File: src/rtl/frame_serializer.sv
// -----------------------------------------------------------------------------
// frame_serializer
//
// Takes one parallel payload word over a valid/ready handshake and shifts the
// frame out MSB-first, one bit per symbol tick, towards the convolutional
// encoder / BPSK mapper. Frame layout on the wire:
//   SYNC_WORD (SYNC_WIDTH bits) | payload (DATA_WIDTH bits) | TAIL_LEN zeros
// The trailing zeros flush the encoder memory.
//
// Ports
//   clk_sig        in   system clock, rising edge
//   reset_sig      in   asynchronous reset, active high
//   data_in_sig    in   payload word
//   data_valid_sig in   payload word present
//   data_ready_sig out  block can accept a word (only in IDLE)
//   tick_sig       in   symbol strobe, single-cycle carry of the rate counter
//   bit_sig        out  current serial bit, held between ticks
//   bit_valid_sig  out  one-cycle pulse marking a new bit on bit_sig
//   busy_sig       out  frame in progress
//   frame_done_sig out  one-cycle pulse together with the last bit
//
// All outputs are registered. A bit appears one cycle after its tick.
// -----------------------------------------------------------------------------
module frame_serializer #(
    parameter int                    DATA_WIDTH = 16,
    parameter int                    SYNC_WIDTH = 8,
    parameter logic [SYNC_WIDTH-1:0] SYNC_WORD  = 8'hB8,
    parameter int                    TAIL_LEN   = 2
) (
    input  logic                  clk_sig,
    input  logic                  reset_sig,
    input  logic [DATA_WIDTH-1:0] data_in_sig,
    input  logic                  data_valid_sig,
    output logic                  data_ready_sig,
    input  logic                  tick_sig,
    output logic                  bit_sig,
    output logic                  bit_valid_sig,
    output logic                  busy_sig,
    output logic                  frame_done_sig
);

    localparam int MAX_SD  = (SYNC_WIDTH > DATA_WIDTH) ? SYNC_WIDTH : DATA_WIDTH;
    localparam int MAX_SDT = (MAX_SD > TAIL_LEN) ? MAX_SD : TAIL_LEN;
    localparam int MAX_LEN = (MAX_SDT > 2) ? MAX_SDT : 2;
    localparam int IDX_W   = $clog2(MAX_LEN);

    localparam logic [IDX_W-1:0] SYNC_LAST = IDX_W'(SYNC_WIDTH - 1);
    localparam logic [IDX_W-1:0] DATA_LAST = IDX_W'(DATA_WIDTH - 1);
    localparam logic [IDX_W-1:0] TAIL_LAST = IDX_W'((TAIL_LEN > 0) ? TAIL_LEN - 1 : 0);
    localparam logic             HAS_TAIL  = (TAIL_LEN > 0);

    typedef enum logic [1:0] {
        IDLE = 2'd0,
        SYNC = 2'd1,
        DATA = 2'd2,
        TAIL = 2'd3
    } state_t;

    state_t                state_q;
    logic [IDX_W-1:0]      idx_q;
    logic [SYNC_WIDTH-1:0] sync_q;
    logic [DATA_WIDTH-1:0] data_q;
    logic                  bit_q;
    logic                  bit_valid_q;
    logic                  busy_q;
    logic                  frame_done_q;
    logic                  ready_q;

    // Next serial bit and section bookkeeping for the current state.
    logic cur_bit_d;
    logic sec_last_d;
    logic frame_end_d;

    always_comb begin
        cur_bit_d   = 1'b0;
        sec_last_d  = 1'b0;
        frame_end_d = 1'b0;
        case (state_q)
            SYNC: begin
                cur_bit_d  = sync_q[SYNC_WIDTH-1];
                sec_last_d = (idx_q == SYNC_LAST);
            end
            DATA: begin
                cur_bit_d   = data_q[DATA_WIDTH-1];
                sec_last_d  = (idx_q == DATA_LAST);
                // Without a tail the last payload bit closes the frame.
                frame_end_d = sec_last_d && !HAS_TAIL;
            end
            TAIL: begin
                cur_bit_d   = 1'b0;
                sec_last_d  = (idx_q == TAIL_LAST);
                frame_end_d = sec_last_d;
            end
            default: begin
                cur_bit_d   = 1'b0;
                sec_last_d  = 1'b0;
                frame_end_d = 1'b0;
            end
        endcase
    end

    always_ff @(posedge clk_sig or posedge reset_sig) begin
        if (reset_sig) begin
            state_q      <= IDLE;
            idx_q        <= '0;
            sync_q       <= '0;
            data_q       <= '0;
            bit_q        <= 1'b0;
            bit_valid_q  <= 1'b0;
            busy_q       <= 1'b0;
            frame_done_q <= 1'b0;
            ready_q      <= 1'b0;
        end else begin
            bit_valid_q  <= 1'b0;
            frame_done_q <= 1'b0;
            case (state_q)
                IDLE: begin
                    busy_q  <= 1'b0;
                    ready_q <= 1'b1;
                    // Ticks here are ignored, including one coincident with
                    // acceptance: the first bit waits for the next tick.
                    if (data_valid_sig && ready_q) begin
                        data_q  <= data_in_sig;
                        sync_q  <= SYNC_WORD;
                        idx_q   <= '0;
                        state_q <= SYNC;
                        ready_q <= 1'b0;
                        busy_q  <= 1'b1;
                    end
                end
                default: begin
                    if (tick_sig) begin
                        bit_q       <= cur_bit_d;
                        bit_valid_q <= 1'b1;
                        idx_q       <= idx_q + IDX_W'(1);
                        if (state_q == SYNC) sync_q <= sync_q << 1;
                        if (state_q == DATA) data_q <= data_q << 1;
                        if (sec_last_d) begin
                            idx_q <= '0;
                            if (frame_end_d) begin
                                // Back to IDLE with the final bit so a new
                                // word can be accepted in the done cycle.
                                state_q      <= IDLE;
                                busy_q       <= 1'b0;
                                ready_q      <= 1'b1;
                                frame_done_q <= 1'b1;
                            end else if (state_q == SYNC) begin
                                state_q <= DATA;
                            end else begin
                                state_q <= TAIL;
                            end
                        end
                    end
                end
            endcase
        end
    end

    assign data_ready_sig = ready_q;
    assign bit_sig        = bit_q;
    assign bit_valid_sig  = bit_valid_q;
    assign busy_sig       = busy_q;
    assign frame_done_sig = frame_done_q;

endmodule

File: config.mk
export PLATFORM = asap7
export DESIGN_NAME = frame_serializer
export DESIGN_NICKNAME = d
export VERILOG_FILES = /design/src/rtl/frame_serializer.sv
export SDC_FILE = /design/constraint.sdc
export NUM_CORES = 1
export LEC_CHECK = 0
export BUFFER_PORTS_ARGS = -buffer_cell BUFx2_ASAP7_75t_R
export CORE_MARGIN = 1
export CORE_UTILIZATION = 52
export CORNER = BC
export DETAILED_ROUTE_END_ITERATION = 10
export HOLD_SLACK_MARGIN = 10.0
export PLACE_DENSITY = 0.85
export SETUP_SLACK_MARGIN = 10.0
export SLEW_MARGIN = 25
export SYNTH_ARGS = -nofsm -noshare
export SYNTH_HDL_FRONTEND = slang
export SYNTH_SLANG_ARGS = --single-unit
export TNS_END_PERCENT = 20
File: constraint.sdc
# times in ps, capacitances in fF
create_clock -name clk_sig -period 180 [get_ports clk_sig]
set_input_delay 27 -clock clk_sig [delete_from_list [all_inputs] [get_ports clk_sig]]
set_output_delay 27 -clock clk_sig [all_outputs]
set_load 2 [all_outputs]
==> impl_metrics.ini, run 1 <==
[floorplanning]
start_util_pct = 54.8
die_x_um = 8.76
dieArea_sq_um = 76.7
boundaryPins = 25
fp.dieH_um = 8.76
rows = 24
core_area_sq_um = 43.4

[power_and_ir_drop]
p_int_mw = 0.768
power_mw = 1.21
leakage_nw = 15.3
power_density_nw_per_um2 = 40900
power_frac_comb_pct = 41.3
clkPwrFrac_pct = 13.4
seq_power_share_pct = 45.3
peakVddDrop_mv = 8.32
power_switching_mw = 0.445
p_sw_share_pct = 36.7

[finish]
regArea_sq_um = 12.1
finalInstanceArea_sq_um = 29.6
multiInputGateArea_sq_um = 9.84
final_util_pct = 68.3
syn2layout_area_growth_pct = 24.7
n_antenna_cell = 0
num-nets-final = 242
n_fill_cell = 220
drive_above_1_share_pct = 35.0

[synthesis]
synth.avg_cell_area_sq_um = 0.156
yosysSeqAreaShare_pct = 51.0
netlist_area_sq_um = 23.8
yosysUniqueCellTypes = 29
synth_most_common_cell = DFFASRHQNx1
synth_flop_cell = DFFASRHQNx1
yosys_warnings = 1
synth_cells = 152
synth_top_area_share_pct = 51.0
synth_common_cells = 32 x DFFASRHQNx1, 18 x AOI21x1, 18 x INVx1, 18 x NAND2x1, 16 x OA211x2
ys_ff_latch = 32
synth_area_leaders = DFFASRHQNx1 51%, AOI21x1 8.8%, OA211x2 7.9%, NAND2x1 6.6%, INVx1 3.3%
synthArstFlopShare_pct = 100
synth_top_area_cell = DFFASRHQNx1

[route]
routed_wl_um = 423
drc = 0
drt_iter0_drc = 24
dr_total_vias = 1664
wl_per_cell_um = 1.56
ant_nets = 0
via_per_inst = 6.14
drtPass1Iterations = 3

[critical_path]
end_kind = register
reg2reg_from = state_q[1]
crit_start = state_q[1]
crit_type = register to register
start_kind = register
worstPathMaxFanout = 8
crit_required_ps = 203
arrival_ps = 205

[grt]
busiest_layer = M2
overflow = 0
grt_pass1_wl_um = 697
gr-usage-m4_pct = 3.00
grt_pass1_vias = 1528
grtUsagem3_pct = 13.9
grtUsagem2_pct = 15.8
grt_max_degree = 33
grt_use_total_pct = 7.22

[cts]
root_buffer = BUFx2
clock_latency_ps = 37
clk_path_buf_depth = 2
post_cts_resized = 0
cts.clk_slew.worst_paths_ps = 21
h-tree-depth = 2
numCtsBuffers = 5
cts_tree = built
cts_sinks = 32

[timing]
fin_crit_sh_pct = 101
worstMarginPinSlew_ps = 71.2
holdWs_ps = 11.7
slew_violations = 0
period_minus_slack_ps = 181
max_slew_margin_pct = 77.7
report.final.hold_viol_count = 0
fmax_mhz = 5520
clock_skew_ps = 2.85
final-setup-viol-count = 9
rsz0062_at_grt = yes
fin_ws_ps = -1.14

[outcome]
violations = setup timing
outcome = finished with violations

[job]
cap_violations = 0

[place]
routabilityCongestion = 0.496
port_buffers = 24
dp_hpwl_um = 295
dpl_cell_area_sq_um = 28.5

[min_path]
hp-class = input port to async pin
==> routing by layer <==
| metal | vias up | wire length [um] |
|---|---|---|
| M7 | - | 0 |
| M5 | 0 | 20 |
| M6 | 0 | 0 |
| M1 | 628 | - |
| M4 | 23 | 37 |
| M3 | 92 | 212 |
| M2 | 921 | 153 |
==> cell type report <==
class / count / area share [%]
Tie cell: 32 / 4.72
Tap cell: 48 / 4.72
Clock buffer: 8 / 2.31
Timing Repair Buffer: 41 / 11.3
Sequential cell: 32 / 40.9
Multi-Input combinational cell: 91 / 33.2
Inverter: 19 / 2.85
==> state kept, by name, indices dropped and copies added, names as in the netlist <==
name,cells
bit_sig,1
frame_done_sig,1
bit_valid_sig,1
data_ready_sig,1
state_q,2
idx_q,4
data_q,16
sync_q,5
busy_sig,1
==> through the flow <==
step	cells	setup TNS (ps)	setup slack [ps]
detailed placement	258	-2.09	-1.22
finish	271	-6.04	-1.14
floorplan	183	-49.5	-5.29
global route	271	-53.5	-4.64
CTS	270	0	0.806
global placement	258	0	0.928
==> logic make-up after synthesis <==
| group | count (synthesis) | share of synthesized area [%] |
|---|---|---|
| DFF | 32 | 51.0 |
| xor gates and xnor gates | 2 | 1.35 |
| and+or+nand+nor | 35 | 13.9 |
| buffers and inverters | 29 | 7.79 |
| AOI/OAI and AO/OA | 53 | 25.8 |
| other | 1 | 0.184 |
==> cells in the final DEF, fill, tap and decap left out, types with 2 or more instances in the layout <==
master       count
TIEHIx1         32
OA21x2           2
BUFx6f           2
NOR2x1           2
AND2x2           2
NAND2x2          2
OAI21x1          2
NAND2x1         18
AO21x1           8
AO32x1           2
AOI22x1          4
DFFASRHQNx1     32
BUFx2           32
INVx1           18
OA211x2         16
AOI21x1         18
AND3x1           6
BUFx3           14
==> final timing paths <==
kind	endpoint	slack, ps	depth (start not counted)
worst min register to register	data_q[1]	38	1
worst max register to register	data_q[13]	-1	5
max in group asynchronous	idx_q[2]	150	3
worst max-delay path	data_q[13]	-1	5
min in group clk_sig	data_q[0]	14	3
worst min-delay path	sync_q[6]	12	3
==> worst max-delay path, cell delays in order (launching register included) <==
cell and delay [ps]:
DFFASRHQNx1 58, AND2x4 23, AND3x2 18, OA21x2 25, OA211x2 30, AOI21x1 10
==> what timing repair did <==
| item | CTS | global route |
|---|---|---|
| cloned | 1 | 0 |
| pin swaps | 3 | 3 |
| endpoints found under the setup margin | 20 | 22 |
| hold buffers | 1 | 0 |
| setup buffers | 2 | 1 |
| hold endpoints to repair | 1 | 0 |
==> power by group through the flow <==
stage / combinational, mW / sequential (mW) / clock (mW)
after floorplan: 0.410 / 0.543 / 0
after global placement: 0.473 / 0.556 / 0
after detailed placement: 0.479 / 0.557 / 0
after CTS: 0.497 / 0.550 / 0.164
after global routing: 0.523 / 0.557 / 0.171
final: 0.501 / 0.550 / 0.163
No activity file was read; power rests on OpenSTA's default activity.
==> inputs of run 2 (changes only) <==
--- a/config.mk
+++ b/config.mk
@@ -5,13 +5,16 @@
 export SDC_FILE = /design/constraint.sdc
 export NUM_CORES = 1
 export LEC_CHECK = 0
+export ABC_AREA = 1
 export BUFFER_PORTS_ARGS = -buffer_cell BUFx2_ASAP7_75t_R
+export CELL_PAD_IN_SITES_DETAIL_PLACEMENT = 1
+export CELL_PAD_IN_SITES_GLOBAL_PLACEMENT = 2
 export CORE_MARGIN = 1
-export CORE_UTILIZATION = 52
+export CORE_UTILIZATION = 35
 export CORNER = BC
 export DETAILED_ROUTE_END_ITERATION = 10
 export HOLD_SLACK_MARGIN = 10.0
-export PLACE_DENSITY = 0.85
+export PLACE_DENSITY = 0.84
 export SETUP_SLACK_MARGIN = 10.0
 export SLEW_MARGIN = 25
 export SYNTH_ARGS = -nofsm -noshare
==> run 2 against run 1 <==
Compared with the run above: the flow now finishes without violations; sequential cell count unchanged; non-clock buffer count up 7; critical path depth up 1; cell area up 12%; register-to-register slack better by 14 ps; total power up 30%; worst hold slack worse by 0.15 ps; clock power up 13%; largest cell class unchanged.
==> impl_metrics.ini, run 2 <==
[route]
wl_per_cell_um = 1.41
via_per_inst = 5.35
dr_total_vias = 1707
drtPass1Iterations = 2
routed_wl_um = 449
drt_iter0_drc = 25
ant_nets = 0
drc = 0

[synthesis]
synth_compound_area_share_pct = 22.2
yosysUniqueCellTypes = 23
synth_common_cells = 32 x DFFASRHQNx1, 30 x NOR2x1, 24 x OAI21x1
synth_most_common_cell = DFFASRHQNx1
synth_fa_ha_area_share_pct = 0
yosys.area_share.xor_xnor_pct = 1.86
synth_top_area_share_pct = 46.8
yosys_warnings = 1
synthArstFlopShare_pct = 100
synth_flop_cell = DFFASRHQNx1
synth_top_area_cell = DFFASRHQNx1
ys_ff_latch = 32
synth_comb_area_leader = compound AO/OA/AOI/OAI gates
synth_cells = 179
synth.avg_cell_area_sq_um = 0.145
netlist_area_sq_um = 25.9
synth-simple-area-share_pct = 21.1
synth_area_leaders = DFFASRHQNx1 47%, OAI21x1 11%, NOR2x1 10%, NAND2x1 7.1%, AO21x1 5.4%
yosysSeqAreaShare_pct = 46.8

[grt]
grt_pass1_wl_um = 749
overflow = 0
grt_use_total_pct = 5.33
grt_max_degree = 33
grt_pass1_vias = 1739

[cts]
cts_sinks = 32
h-tree-depth = 2
clk_path_buf_depth = 2
numCtsBuffers = 5
clock_latency_ps = 38
cts_tree = built
cts.clk_slew.worst_paths_ps = 22
root_buffer = BUFx2

[timing]
slew_violations = 0
period_minus_slack_ps = 167
fmax_mhz = 5990
fin_crit_sh_pct = 92.7
clock_skew_ps = 2.96
report.final.hold_viol_count = 0
worstMarginPinSlew_ps = 70.2
final-setup-viol-count = 0
max_slew_margin_pct = 78.1
rsz0062_at_grt = yes

[floorplanning]
die_x_um = 10.6
rows = 31
fp.dieH_um = 10.6
start_util_pct = 36.3
boundaryPins = 25
core_area_sq_um = 71.4
dieArea_sq_um = 112

[finish]
n_fill_cell = 487
reg_top3 = data_q: 16 flops, sync_q: 5 flops, idx_q: 4 flops
num-nets-final = 276
finalInstanceArea_sq_um = 33.1
n_antenna_cell = 0
drive_above_1_share_pct = 26.5
mostFrequentLayoutCells = 32 x DFFASRHQNx1, 32 x TIEHIx1, 31 x BUFx2
final_util_pct = 46.4
syn2layout_area_growth_pct = 27.8
regMostFlops = data_q
largest_reg_flops = 16

[critical_path]
crit_required_ps = 204
path_cells = NAND2x2, NOR2x1, NOR2x2, NOR2x2, BUFx6f, OAI21x1
crit_family = simple AND/OR/NAND/NOR gates
crit_type = register to register
start_kind = register
arrival_ps = 191
worstPathMaxFanout = 9
cpMaxStageDelayCell = DFFASRHQNx1
cp_slowest_stage_delay_ps = 51
cp_common_cell = NOR2x2
end_kind = register
crit_buf_inv = 1

[job]
cap_violations = 0

[power_and_ir_drop]
power_density_nw_per_um2 = 47700
power_mw = 1.58
peakVddDrop_mv = 9.41
leakage_nw = 15.3

[place]
routabilityCongestion = 0.535
dpl_cell_area_sq_um = 31.3
port_buffers = 24
dp_hpwl_um = 334

[outcome]
outcome = finished clean

[min_path]
hp-class = input port to async pin
## run 2: cell types whose count changed in the layout (fill, tap and decap cells not counted), sizes merged, moves of 5 or more
cell and delta:
NOR2 +30, OAI21 +22, OA211 -16, AOI21 -15, AO21 +8, AND3 -6
BUF +6, INV +5
## run 2: metal layers
metal  routed length (um)  vias up  share of wire, %  track usage, %
M7                      0        -                 0               0
M6                      0        0                 0               0
M5                     25        0               5.6            3.17
M4                     27       22               6.0            1.49
M3                    218       70                49            10.4
M2                    178      928                40            11.1
M1                      -      687                 -               -
## run 2: cell families after synthesis
family	after synthesis
xor gates and xnor gates	3
and+or+nand+nor	59
buffers and inverters	32
other	1
DFF	32
AOI/OAI and AO/OA	52
## run 2: cell type report
class | count | area [sq um] | area share [%]
inverters | 23 | 1.04 | 3.12
tie cells | 32 | 1.40 | 4.23
clock inverters | 1 | 0.0729 | 0.220
clock buffers | 7 | 0.714 | 2.16
multi-input cells | 114 | 11.8 | 35.5
flip-flops and latches | 32 | 12.1 | 36.6
repair buffers | 48 | 4.20 | 12.7
well taps | 62 | 1.81 | 5.46
## run 2: per-stage QoR
step / hold WS, ps / instances / TNS, ps / worst slack (ps)
after floorplan: 28.0 / 210 / -2.87 / -0.255
after global placement: 38.5 / 302 / 0 / 7.50
after detailed placement: 38.5 / 302 / 0 / 6.26
after CTS: 11.4 / 313 / 0 / 9.30
after global routing: 10.8 / 319 / 0 / 5.98
final: 11.6 / 319 / 0 / 13.1
## run 2: final timing paths
| check | to | slack (ps) | cells past startpoint | startpoint |
|---|---|---|---|---|
| max in group asynchronous | data_q[6] | 151 | 3 | reset_sig |
| min | data_q[0] | 12 | 3 | reset_sig |
| min in group clk_sig | frame_done_sig | 13 | 3 | tick_sig |
| min reg2reg | sync_q[7] | 39 | 1 | sync_q[7] |
| max reg2reg | data_q[9] | 13 | 6 | state_q[1] |
| max | data_q[9] | 13 | 6 | state_q[1] |
## run 2: power breakdown
group | switching (mW) | internal [mW]
combinational | 0.485 | 0.399
clock | 0.0938 | 0.0901
sequential | 0.102 | 0.410
## run 2: worst min-delay path: stages
cell	delay [ps]
BUFx2	10
INVx1	5
BUFx3	33
## run 2: what timing repair did
item / CTS / global route
pin swaps: 1 / 4
setup buffers: 1 / 4
gates cloned: 0 / 2
endpoints found under the hold margin: 1 / 0
resized for setup: 1 / 7
setup endpoints to repair: 19 / 19
hold buffers: 2 / 0
==> inputs of run 3 (changes only) <==
--- a/config.mk
+++ b/config.mk
@@ -6,15 +6,15 @@
 export NUM_CORES = 1
 export LEC_CHECK = 0
 export ABC_AREA = 1
-export BUFFER_PORTS_ARGS = -buffer_cell BUFx2_ASAP7_75t_R
 export CELL_PAD_IN_SITES_DETAIL_PLACEMENT = 1
 export CELL_PAD_IN_SITES_GLOBAL_PLACEMENT = 2
 export CORE_MARGIN = 1
-export CORE_UTILIZATION = 35
+export CORE_UTILIZATION = 38
 export CORNER = BC
 export DETAILED_ROUTE_END_ITERATION = 10
+export DONT_BUFFER_PORTS = 1
 export HOLD_SLACK_MARGIN = 10.0
-export PLACE_DENSITY = 0.84
+export PLACE_DENSITY = 0.85
 export SETUP_SLACK_MARGIN = 10.0
 export SLEW_MARGIN = 25
 export SYNTH_ARGS = -nofsm -noshare
==> run 3 against run 2 <==
Compared with the run above: die area down 6.4%; clock power up 20%; setup slack worse by 5.0 ps; via count up 1.8%; combinational power down 0.6%; critical endpoint is now data_q[6]; sequential power about the same; fmax down 2.9%; routed wire length up 7.8%; critical path depth up 1; worst hold slack about the same; count of clock-buffer cells in the layout unchanged.
==> impl_metrics.ini, run 3 (synthesis results as in run 2) <==
[timing]
max_slew_margin_pct = 76.7
clock_skew_ps = 3.60
period_minus_slack_ps = 172
slew_violations = 0
rsz0062_at_grt = yes
report.final.hold_viol_count = 0
fmax_mhz = 5820
worstMarginPinSlew_ps = 74.5
final-setup-viol-count = 0
fin_crit_sh_pct = 95.5
setup_tns_ps = 0
fin_ws_ps = 8.15

[route]
via_per_inst = 5.61
drt_iter0_drc = 25
ant_nets = 0
wl_per_cell_um = 1.56
drtPass1Iterations = 2
routed_wl_um = 484
drc = 0
dr_total_vias = 1738

[grt]
gr-usage-m4_pct = 2.67
grt_use_total_pct = 6.05
overflow = 0
grt_pass1_wl_um = 767
busiest_layer = M2
grt_max_degree = 33
grtUsagem3_pct = 11.7
grtUsagem2_pct = 12.6
grt_pass1_vias = 1683

[cts]
cts_sinks = 32
root_buffer = BUFx2
h-tree-depth = 2
numCtsBuffers = 5
clock_latency_ps = 39
cts.clk_slew.worst_paths_ps = 26
clk_path_buf_depth = 2
cts_tree = built
cts_setup_buffers = 0

[critical_path]
crit_required_ps = 206
path_cells = NAND2x2, AND2x2, NOR2x2, NOR2x2, BUFx12f, NAND2x1, OAI21x1
cpMaxStageDelayCell = DFFASRHQNx1
rrSetupSlack_ps = 8
r2r-end = data_q[6]
crit_type = register to register
cp_slowest_stage_delay_ps = 52
arrival_ps = 198
crit_family = simple AND/OR/NAND/NOR gates
rr_worst_depth = 7
end_kind = register
crit_buf_inv = 1
cp_common_cell = NOR2x2
reg2reg_from = state_q[1]
start_kind = register
worstPathMaxFanout = 10

[job]
cap_violations = 0

[finish]
largest_reg_flops = 16
final_cells = 310
drive_above_1_share_pct = 24.8
final_util_pct = 49.3
multiInputGateArea_sq_um = 11.8
reg_top3 = data_q: 16 flops, sync_q: 5 flops, idx_q: 4 flops
mostFrequentLayoutCells = 32 x DFFASRHQNx1, 32 x TIEHIx1, 29 x NOR2x1
syn2layout_area_growth_pct = 26.4
regArea_sq_um = 12.1
finalInstanceArea_sq_um = 32.8
n_fill_cell = 458
regMostFlops = data_q
n_antenna_cell = 0
num-nets-final = 269

[floorplanning]
core_area_sq_um = 66.5
start_util_pct = 39.0
dieArea_sq_um = 105
rows = 30
fp.dieH_um = 10.3
die_x_um = 10.3
boundaryPins = 25

[place]
dp_hpwl_um = 322
dpl_cell_area_sq_um = 29.4
port_buffers = 0
dp_slack_ps = 7.36
dp.cells = 276
routabilityCongestion = 0.527

[min_path]
min_path_cells = 4
hold_path_end = data_q[4]
hp-class = input port to register
worstHoldStart = data_in_sig[4]

[outcome]
outcome = finished clean

[power_and_ir_drop]
peakVddDrop_mv = 8.11
power_density_nw_per_um2 = 49200
leakage_nw = 15.0
-- run 3: cell count changes in the layout (fill, tap and decap cells not counted), sizes merged --
cell / delta
BUF: -7
-- run 3: how the worst max path moves through the flow --
| stage | cells past startpoint | start | end |
|---|---|---|---|
| floorplan | 9 | state_q[1] | data_q[1] |
| global placement | 7 | state_q[0] | idx_q[3] |
| detailed placement | 8 | state_q[1] | data_q[14] |
| CTS | 7 | state_q[0] | data_q[1] |
| global route | 7 | state_q[1] | data_q[1] |
| finish | 7 | state_q[1] | data_q[6] |
-- run 3: through the flow --
step	hold WS, ps	power (mW)
2_1_floorplan	28.0	1.23
3_3_place_gp	28.2	1.30
3_5_place_dp	28.9	1.31
4_1_cts	12.0	1.58
5_1_grt	10.6	1.67
6_report	11.6	1.61
-- run 3: metal layers --
metal,vias to the layer above,wire length (um)
M1,673,-
M2,978,188
M3,67,234
M4,20,38
M5,0,22
M6,0,0
M7,-,0
-- run 3: what timing repair did --
action	in CTS	in global routing
gates cloned	2	2
pin swaps	1	2
hold buffers	22	0
resized for setup	7	6
endpoints found under the setup margin	18	19
hold endpoints to repair	54	0
-- run 3: where the power goes --
part	switching, mW	internal, mW	leakage, nW
clock	0.103	0.117	0.756
sequential	0.102	0.410	3.62
combinational	0.492	0.387	10.6
-- run 3: final cells by class --
class	instances	area share, %
clock buffer	7	2.54
tap	60	5.34
sequential	32	37.0
tie	32	4.27
multi-input combinational	114	35.9
clock inverter	1	0.311
inverter	23	3.16
timing repair buffer	41	11.5
-- run 3: worst reg2reg max path, delay by kind of cell, from the launching register on --
family | cells | stage delay (ps)
compound gates | 1 | 7
buf+inv | 1 | 18
simple gates | 5 | 83
flops | 1 | 52
